$ cat src/rtl/ber_delay_line.sv
// Reference-bit delay line with a tap mux: sel=0 passes din straight through,
// sel=k returns the bit shifted in k strobes earlier.
module ber_delay_line #(
    parameter int DEPTH = 512,
    parameter int SEL_W = 9
) (
    input  logic             clk,
    input  logic             reset,
    input  logic             shift,
    input  logic             din,
    input  logic [SEL_W-1:0] sel,
    output logic             dout
);

    // Only DEPTH-1 stored entries are ever selectable; tap 0 is din itself.
    logic [DEPTH-2:0] line;
    logic [DEPTH-1:0] taps;

    assign taps = {line, din};
    assign dout = taps[sel];

    always_ff @(posedge clk) begin
        if (reset) begin
            line <= '0;
        end else if (shift) begin
            line <= taps[DEPTH-2:0];
        end
    end

endmodule

$ cat config.mk
export PLATFORM = asap7
export DESIGN_NAME = ber_delay_line
export DESIGN_NICKNAME = d
export VERILOG_FILES = /design/src/rtl/ber_delay_line.sv
export SDC_FILE = /design/constraint.sdc
export NUM_CORES = 1
export LEC_CHECK = 0
export ABC_AREA = 1
export BUFFER_PORTS_ARGS = -buffer_cell BUFx4_ASAP7_75t_R
export CAP_MARGIN = 20
export CORE_UTILIZATION = 48
export CORNER = BC
export DETAILED_ROUTE_END_ITERATION = 8
export PLACE_DENSITY = 0.69
export SLEW_MARGIN = 20
export SYNTH_ARGS = -nofsm -noshare
export SYNTH_HDL_FRONTEND = slang
export SYNTH_SLANG_ARGS = --single-unit
$ cat constraint.sdc
# times in ps, capacitances in fF
create_clock -name clk -period 280 [get_ports clk]
set_clock_uncertainty 20 [all_clocks]
set_input_delay 14 -clock clk [delete_from_list [all_inputs] [get_ports clk]]
set_output_delay 14 -clock clk [all_outputs]
set_load 2 [all_outputs]
==> results of run 1 <==
[cell families after synthesis]
group,Yosys count
AND/OR/NAND/NOR,820
AO/OA/AOI/OAI,1123
buffers and inverters,802
flip-flops,511
[metal layers]
metal  vias to the layer above  wire length (um)  share of wire (%)  GRT usage, %
M7                           -                 0                  0             0
M6                           0                 0                  0             0
M5                           0               108                1.5          1.09
M4                          68               483                6.6         0.949
M3                        1019              3670                 50          19.4
M2                       14500              3060                 42          23.4
M1                       10400                 -                  -             -
[stage by stage]
stage	area (um2)	cells	hold slack, ps
after floorplan	393	3256	17.1
after global placement	394	3350	34.5
after detailed placement	394	3350	35.0
after CTS	408	3422	3.15
after global routing	409	3431	2.49
final	409	3431	4.24
[final cells by class]
class	count	area, um2
clock inverter	6	1.05
sequential	511	149
timing repair buffer	141	18.4
fill	3991	401
tap	263	7.67
multi-input combinational	1943	198
clock buffer	45	11.3
inverter	522	23.0
[how the worst max path moves through the flow]
| stage | startpoint | to | slack, ps | depth (start not counted) |
|---|---|---|---|---|
| 6_report | line[80]$_SDFFE_PP0P_ | dout | -23 | 12 |
| 5_1_grt | line[192]$_SDFFE_PP0P_ | dout | -34 | 12 |
| 4_1_cts | line[256]$_SDFFE_PP0P_ | dout | -29 | 12 |
| 3_5_place_dp | sel[0] | dout | 6 | 14 |
| 3_3_place_gp | sel[0] | dout | 0.7 | 14 |
| 2_1_floorplan | sel[1] | dout | 71 | 14 |
[where the power goes]
part | leakage [nW] | internal, mW | switching [mW]
combinational | 151 | 0.549 | 0.628
sequential | 82.5 | 2.94 | 0.158
clock | 11.6 | 1.15 | 1.00
[what timing repair did]
action / CTS / global route
endpoints found under the setup margin: 1 / 1
setup buffers: 11 / 9
hold buffers: 10 / 0
hold endpoints to repair: 162 / 0
gates resized for setup: 1 / 0
pin swaps: 16 / 14
[synth_stat cells]
| library cell | number | share of area, % |
|---|---|---|
| NAND2x1 | 808 | 18 |
| INVx1 | 519 | 5.8 |
| DFFHQNx1 | 511 | 38 |
| OA211x2 | 511 | 15 |
| AOI21x1 | 288 | 8.5 |
| BUFx2 | 216 | 4.0 |
| OA21x2 | 174 | 4.5 |
| OAI21x1 | 86 | 2.5 |
| AO21x1 | 64 | 1.4 |
| BUFx3 | 22 | 0.49 |
| BUFx4f | 19 | 0.56 |
| BUFx6f | 13 | 0.48 |
| NOR2x1 | 12 | 0.27 |
| BUFx4 | 5 | 0.13 |
| BUFx5 | 3 | 0.089 |
| BUFx12f | 2 | 0.13 |
| INVx2 | 1 | 0.015 |
| INVx4 | 1 | 0.022 |
| INVx6 | 1 | 0.030 |
[tightest hold or removal path, cell delays in order]
cell	delay, ps
BUFx2	10
BUFx4	17
BUFx2	14
INVx3	21
OA211x2	23
==> key figures, run 1 <==
Routing
  – Final ANT Viol Nets: 0
  – Wirelength per Cell: 2.13 um
  – Vias per inst: 7.56
  – Via count: 25,900
  – Pre-antenna DRT Iters: 4
  – DRT Wirelength: 7320 um
  – First-iteration detailed-routing DRC count: 799
  – # DRC: 0

Flow run
  – Max_cap viols: 0

Final layout
  – Commonest non-fill, non-tap cell in the layout: NAND2x1
  – Max reg flops: 511
  – Final Util: 50.5%
  – Biggest regs: line: 511 flops
  – Final-stage net count: 3,160
  – Share of cells above drive strength 1: 27.8%
  – Most flop-heavy register: line
  – N_diodes: 0
  – Area Growth Syn to Fin: 3.91%
  – Most frequent cells in the layout: NAND2x1 (808), INVx1 (517), OA211x2 (511), DFFHQNx1 (511), AOI21x1 (288)

Yosys
  – Post-synthesis simple-gate area fraction: 18.2%
  – Cells after synthesis: 3,256
  – Netlist Area Pre-Place: 393 um2
  – Complex-gate fraction of the synthesized area: 32.2%
  – Yosys warnings: 1
  – Count of cell types in the netlist: 19
  – Post-synth net total: 3,269
  – Register area share after synthesis: 37.9%
  – Yosys reg bits: 511
  – Syn_area_per_cell: 0.121 um2
  – Largest family of logic cells by synthesized area: compound AO/OA/AOI/OAI gates
  – Xor/xnor share of the synthesized area: 0%
  – Fraction of the mapped netlist area in adder cells: 0%

Critical path
  – Crit path capture type: primary output
  – FF-to-FF path depth: 4
  – WP data required: 246 ps
  – FF-to-FF setup slack: 158 ps
  – Worst setup SP type: flip-flop
  – CP max stage cell: DFFHQNx1
  – Crit Path Category: reg -> out
  – Worst R2R Start: line[265]$_SDFFE_PP0P_
  – Crit-path max FO: 2
  – Delay-heaviest family, CP: compound AO/OA/AOI/OAI gates
  – Top cell by count, worst path: NAND2x1
  – CP max stage delay: 42 ps
  – CP bufs+invs: 2
  – Arr. time, crit path: 269 ps
  – Worst reg2reg path endpoint: line[266]$_SDFFE_PP0P_
  – Worst path cell trace: INVx1 > AO21x1 > AO21x1 > NAND2x1 > NAND2x1 > NAND2x1 > AOI21x1 > OAI21x1 > AOI21x1 > OAI21x1 > NAND2x1 > BUFx4f

STA
  – Final period util: 108%
  – Setup ws final: -23.2 ps
  – Setup-failing EPs final: 1
  – FMAX: 3.30 GHz
  – Hold Violations, Final: 0
  – Relative slew slack: 14.8%
  – RSZ-0062 raised after global routing: true
  – Slew @ Worst Pin: 273 ps
  – Clock period minus worst slack: 303 ps
  – Setup TNS Final: -23.2 ps
  – Fin. max-slew vios: 0

Worst hold path
  – Worst Hold Class: in -> reg
  – Hold Crit Start: reset
  – Hold depth: 5
  – Worst Hold End: line[189]$_SDFFE_PP0P_

Status
  – Failing checks: setup timing
  – Run status: complete, but fails checks

Place
  – IO buf count: 13
  – Dpl hpwl: 4570 um
  – GP Congestion: 0.549
  – Post-Place Setup Slack: 5.77 ps

CTS
  – Worst skew pair latency: 79 ps
  – Cell chosen for the clock root: BUFx8
  – Clock transition at path regs: 15 ps
  – H-tree depth: 1
  – Clk buf depth: 3
  – CTS tree: done
  – CTS Sinks: 511
  – Total CTS buffers: 28

Pwr
  – Leak: 245 nW
  – Power Total: 6.43 mW
  – PwrDens: 15,700 mW/mm2
  – VDD IR max: 8.17 mV

Global routing
  – First-pass GRT wire length: 11,800 um
  – GRT Total Usage: 9.27%
  – Largest net degree at the start of global routing: 121
  – Global route overflow: 0
  – Vias in the first global route: 23,900

Floorplan
  – Width of the die: 30.6 um
  – Die area: 938 um2
  – Starting Density: 48.6%
  – Core box area: 810 um2
  – Row count: 105
  – IO Count: 14
  – Die Y: 30.6 um
(Power assumes the default switching activity.)
==> run 2: changes to the inputs <==
ABC_AREA = 0   (was 1)
CELL_PAD_IN_SITES_DETAIL_PLACEMENT = 2   (was not set)
CELL_PAD_IN_SITES_GLOBAL_PLACEMENT = 2   (was not set)
CORE_UTILIZATION = 46   (was 48)
PLACE_DENSITY = 0.9   (was 0.69)
SETUP_SLACK_MARGIN = 10.0   (was not set)
==> run 2 against run 1 <==
Net effect:
- largest cell class unchanged
- the run still ends with setup timing unresolved
- register-to-register slack worse by 12 ps
- critical path depth is 4 lower
- global-route usage is 1.7 points higher
- largest power group unchanged
- critical path type unchanged
- synthesized cell count is 13% lower
- design area is 4.5% lower
- count of clock-buffer cells in the layout is 1 lower
==> key figures, run 2 <==
Routing
  – Vias per inst: 8.15
  – DRT Wirelength: 8500 um
  – M4 WL post-DR: 490 um
  – First-iteration detailed-routing DRC count: 860
  – # DRC: 0
  – Post-route M2 wirelength: 3330 um
  – Routed M3 length: 4560 um
  – Pre-antenna DRT Iters: 4
  – Via count: 25,500
  – Final ANT Viol Nets: 0
  – Wirelength per Cell: 2.72 um

STA
  – Setup TNS Final: -39.7 ps
  – Setup ws final: -39.7 ps
  – Setup-failing EPs final: 1
  – Relative slew slack: 32.1%
  – Slew @ Worst Pin: 217 ps
  – RSZ-0062 raised after global routing: true
  – Final period util: 114%
  – Hold Violations, Final: 0
  – Clock period minus worst slack: 320 ps
  – Fin. max-slew vios: 0
  – FMAX: 3.13 GHz

CTS
  – Cell chosen for the clock root: BUFx8
  – H-tree depth: 1
  – CTS tree: done
  – Clock transition at path regs: 17 ps
  – Total CTS buffers: 28
  – Worst skew pair latency: 78 ps
  – CTS Sinks: 511
  – Clk buf depth: 3

Place
  – Post-Place Setup Slack: -4.20 ps
  – Placed cell count: 2,940
  – IO buf count: 13
  – Dpl hpwl: 5000 um
  – GP Congestion: 0.555

Yosys
  – Syn_area_per_cell: 0.129 um2
  – Netlist Area Pre-Place: 363 um2
  – Post-synth net total: 2,835
  – Yosys reg bits: 511
  – Count of cell types in the netlist: 17
  – Synth Flop Type: DFFHQNx1
  – Yosys warnings: 1
  – Ys async rst share: 0%
  – Cells after synthesis: 2,822
  – Count leader, synth: NAND2x1
  – Share of the synthesized area in the top cell type: 41.1%
  – Area leader, netlist: DFFHQNx1
  – Register area share after synthesis: 41.1%
  – Post-synth top cells: NAND2x1 (644), OA211x2 (639), DFFHQNx1 (511)
  – Synth top area cells: DFFHQNx1 (41%), OA211x2 (21%), NAND2x1 (16%)

Final layout
  – Commonest non-fill, non-tap cell in the layout: NAND2x1
  – Area Growth Syn to Fin: 7.66%
  – Fillers: 4,789
  – Final-stage net count: 2,864
  – Filler-free cell count of the finished design: 3,131
  – N_diodes: 0
  – Biggest regs: line: 511 flops
  – Max reg flops: 511
  – Most flop-heavy register: line
  – Most frequent cells in the layout: NAND2x1 (644), OA211x2 (639), DFFHQNx1 (511), INVx1 (324), BUFx3 (175)
  – Share of cells above drive strength 1: 37.2%

Global routing
  – Vias in the first global route: 24,700
  – M3 GRT Util: 24.6%
  – M2 usage: 25.5%
  – Global route overflow: 0
  – First-pass GRT wire length: 13,100 um
  – GRT busiest layer: M2
  – GRT M4 Usage: 1.14%
  – Largest net degree at the start of global routing: 116
  – GRT Total Usage: 10.9%

Pwr
  – Clk pwr share: 34.7%
  – Power share of the combinational group: 17.5%
  – Reg power frac: 47.9%
  – VDD IR max: 8.99 mV
  – Sw Ratio: 26.7%
  – P_int: 4.71 mW
  – PwrDens: 16,400 mW/mm2
  – Leak: 250 nW
  – Net Sw Power: 1.71 mW

Critical path
  – Crit path capture type: primary output
  – Crit-path max FO: 2
  – Crit Path Category: reg -> out
  – Arr. time, crit path: 286 ps
  – WP data required: 246 ps
  – Worst setup SP type: flip-flop

Status
  – Run status: complete, but fails checks
  – Failing checks: setup timing

Floorplan
  – Die area: 905 um2
  – Row count: 103
  – IO Count: 14
  – Die Y: 30.1 um
  – Starting Density: 46.5%
  – Core box area: 779 um2
  – Width of the die: 30.1 um

Worst hold path
  – Worst Hold Class: in -> reg

Flow run
  – Max_cap viols: 0
==> run 2: cell types whose count changed in the layout (fill, tap and decap cells not counted), sizes merged, moves of 4 or more <==
cell / delta
OA211: +128
OAI21: -86
NOR2: +117
BUF: +125
AO221: +64
AO21: +67
INV: -192
OA21: -109
OA33: +8
OA221: +32
AOI21: -288
OR2: +4
NAND2: -164
==> run 2: cell families after synthesis <==
kind of cell / count (synthesis) / synth area share (%)
AO/OA/AOI/OAI: 939 / 30.5
AND/OR/NAND/NOR: 778 / 18.8
buffers and inverters: 594 / 9.64
flip-flops: 511 / 41.1
==> run 2: stage by stage <==
step | utilization [%] | total power [mW] | hold slack [ps] | instance area (um2)
6_report | 50.1 | 6.42 | 3.04 | 390
5_1_grt | 50.1 | 6.56 | 2.85 | 390
4_1_cts | 49.7 | 6.40 | 4.88 | 387
3_5_place_dp | 46.9 | 4.19 | 23.0 | 366
3_3_place_gp | 46.9 | 4.16 | 22.8 | 366
2_1_floorplan | - | 4.04 | 4.71 | 363
==> run 2: per-layer routing <==
metal,up-vias,part of all wire [%]
M7,-,0
M6,0,0
M5,0,1.5
M4,90,5.8
M3,898,54
M2,14800,39
M1,9746,-
==> run 2: repair_timing <==
action	in CTS	in global routing
resized for setup	2	0
pin swaps	17	8
hold buffers	14	2
hold endpoints to repair	201	6
setup buffers	91	32
setup endpoints to repair	1	13
==> run 2: final timing paths <==
path | start | end | slack [ps] | depth (start not counted)
hold / removal | shift | line[2]$_SDFFE_PP0P_ | 3 | 6
hold reg to reg | line[112]$_SDFFE_PP0P_ | line[113]$_SDFFE_PP0P_ | 27 | 2
setup / recovery | line[15]$_SDFFE_PP0P_ | dout | -40 | 8
setup reg to reg | line[0]$_SDFFE_PP0P_ | line[0]$_SDFFE_PP0P_ | 146 | 4
==> run 2: power by group through the flow <==
| stage | sequential (mW) | combinational, mW | clock (mW) |
|---|---|---|---|
| final | 3.07 | 1.12 | 2.23 |
| after global routing | 3.08 | 1.17 | 2.31 |
| after CTS | 3.08 | 1.09 | 2.24 |
| after detailed placement | 3.18 | 1.01 | 0 |
| after global placement | 3.17 | 0.985 | 0 |
| after floorplan | 3.16 | 0.879 | 0 |
==> run 2: critical path, stage by stage, from the launching register on <==
cell and delay [ps]:
DFFHQNx1 43, NOR2x1 12, AO21x1 19, AO221x1 22, OA221x2 28, OA33x2 28, AO21x1 20, AND4x2 17
BUFx6f 13
==> run 2: cell type report <==
class / instances / area [um2] / share of cell area (%)
sequential: 511 / 149 / 38.2
clock inverter: 8 / 0.685 / 0.176
tap: 258 / 7.52 / 1.93
timing repair buffer: 267 / 28.4 / 7.28
clock buffer: 44 / 11.8 / 3.02
multi-input combinational: 1717 / 179 / 45.8
inverter: 326 / 14.3 / 3.67
==> run 3: changes to the inputs <==
CTS_CLUSTER_SIZE = 10   (was not set)
SETUP_SLACK_MARGIN = not set   (was 10.0)
==> run 3 against run 2 <==
Net effect:
- the run still ends with setup timing unresolved
- register-to-register slack improved by 5 ps
- die area unchanged
- sequential share of layout area decreased by 0.60 points
- clock power increased by 35%
- worst hold slack improved by 5.3 ps
- global-route usage increased by 0.22 points
- largest cell class unchanged
- flip-flop and latch count unchanged
- fmax decreased by 1.0%
- count of clock-buffer cells in the layout increased by 16
- worst setup slack got worse by 3.3 ps
- power increased by 13%
- sequential power about the same
==> key figures, run 3 (same netlist as run 2, synthesis figures left out) <==
Final layout
  – Most frequent cells in the layout: NAND2x1 (644), OA211x2 (639), DFFHQNx1 (510), INVx1 (324), BUFx3 (180)
  – N_diodes: 0
  – Commonest non-fill, non-tap cell in the layout: NAND2x1
  – Max reg flops: 511
  – Fillers: 4,743
  – Biggest regs: line: 511 flops
  – Final Util: 50.9%
  – Final-stage net count: 2,895
  – Share of cells above drive strength 1: 37.5%
  – Most flop-heavy register: line
  – Area Growth Syn to Fin: 9.38%

Status
  – Failing checks: setup timing
  – Run status: complete, but fails checks

Worst hold path
  – Worst Hold Class: in -> reg
  – Hold depth: 5

CTS
  – Worst skew pair latency: 78 ps
  – CTS Sinks: 511
  – Total CTS buffers: 57
  – CTS tree: done
  – H-tree depth: 2
  – Clock transition at path regs: 10 ps
  – Cell chosen for the clock root: BUFx8
  – Clk buf depth: 3

STA
  – Setup TNS Final: -43.0 ps
  – Fin. max-slew vios: 0
  – Setup-failing EPs final: 1
  – RSZ-0062 raised after global routing: true
  – Relative slew slack: 46.6%
  – Final period util: 115%
  – Slew @ Worst Pin: 171 ps
  – Hold Violations, Final: 0
  – Setup ws final: -43.0 ps
  – Clock period minus worst slack: 323 ps
  – FMAX: 3.10 GHz

Routing
  – DRT Wirelength: 9200 um
  – M4 WL post-DR: 586 um
  – Post-route M2 wirelength: 3500 um
  – Pre-antenna DRT Iters: 4
  – Vias per inst: 8.34
  – Final ANT Viol Nets: 0
  – Routed M3 length: 4940 um
  – Wirelength per Cell: 2.93 um
  – Via count: 26,200
  – First-iteration detailed-routing DRC count: 839
  – # DRC: 0

Floorplan
  – Width of the die: 30.1 um
  – Row count: 103
  – Die area: 905 um2
  – Die Y: 30.1 um
  – Starting Density: 46.5%
  – IO Count: 14
  – Core box area: 779 um2

Global routing
  – Vias in the first global route: 24,800
  – First-pass GRT wire length: 13,300 um
  – Global route overflow: 0
  – GRT Total Usage: 11.2%
  – Largest net degree at the start of global routing: 116

Critical path
  – Arr. time, crit path: 289 ps
  – Worst R2R Start: line[1]$_SDFFE_PP0P_
  – Worst path cell trace: NOR2x1 > AO21x1 > AO221x1 > OA221x2 > OA33x2 > AO21x1 > AND4x2 > BUFx6f
  – Crit. Startpoint: line[57]$_SDFFE_PP0P_
  – Crit Path Category: reg -> out
  – Top cell by count, worst path: AO21x1
  – Worst setup SP type: flip-flop
  – Crit path capture type: primary output
  – FF-to-FF setup slack: 150 ps
  – CP max stage cell: DFFHQNx1
  – CP max stage delay: 43 ps
  – Worst reg2reg path endpoint: line[2]$_SDFFE_PP0P_
  – FF-to-FF path depth: 4
  – WP data required: 246 ps
  – Crit-path max FO: 2
  – CP Capture Point: dout

Place
  – IO buf count: 13
  – Post-Place Setup Slack: -4.20 ps
  – GP Congestion: 0.555
  – Dpl hpwl: 5000 um

Pwr
  – PwrDens: 18,300 mW/mm2
  – VDD IR max: 7.88 mV
  – Leak: 257 nW

Flow run
  – Max_cap viols: 0
[run 3: changes by cell type in the layout (fill, tap and decap cells not counted), sizes merged]
cell and delta:
BUF +18, INV -7, CKINVDC +1
[run 3: per-layer routing]
metal	up-vias	global-route usage [%]	part of all wire (%)
M7	-	0	0
M6	0	0	0
M5	0	1.44	1.9
M4	139	1.75	6.4
M3	1010	25.1	54
M2	15300	25.5	38
M1	9789	-	-
[run 3: worst min path at each step]
stage                     startpoint                      to  slack (ps)
after floorplan                  din    line[0]$_SDFFE_PP0P_           5
after global placement           din    line[0]$_SDFFE_PP0P_          23
after detailed placement         din    line[0]$_SDFFE_PP0P_          23
after CTS                      shift  line[296]$_SDFFE_PP0P_           4
after global routing           shift  line[392]$_SDFFE_PP0P_          10
final                          shift  line[392]$_SDFFE_PP0P_           8
[run 3: timing repair]
item                       4_1_cts  5_1_grt
hold endpoints to repair       178        0
hold buffers                    13        0
gates resized for setup          2        1
setup buffers                   40       88
pin swaps                        5        8
setup endpoints to repair        1        1
[run 3: cell type report]
class / count / area (um2) / share of cell area, %
flip-flops and latches: 511 / 149 / 37.6
multi-input cells: 1717 / 179 / 45.0
clock inverters: 2 / 0.467 / 0.118
inverters: 326 / 14.3 / 3.61
clock buffers: 60 / 18.3 / 4.61
repair buffers: 269 / 28.4 / 7.16
well taps: 258 / 7.52 / 1.90
[run 3: report_power, final]
group	switching (mW)	internal [mW]
clock network	1.16	1.86
registers	0.141	2.96
logic	0.563	0.566
total	1.86	5.39
[run 3: per-stage QoR]
stage / cell area (um2) / hold WS [ps] / total power, mW / cells
floorplan: 363 / 4.71 / 4.04 / 2822
global placement: 366 / 22.8 / 4.16 / 2940
detailed placement: 366 / 23.0 / 4.19 / 2940
CTS: 389 / 4.44 / 7.19 / 3055
global route: 397 / 9.64 / 7.41 / 3143
finish: 397 / 8.36 / 7.26 / 3143
[run 3: worst max-delay path: cells and delay by family (launching register included)]
family	cells	cell delay (ps)
DFF	1	43
buffers and inverters	1	14
and+or+nand+nor	2	33
AOI/OAI and AO/OA	5	116
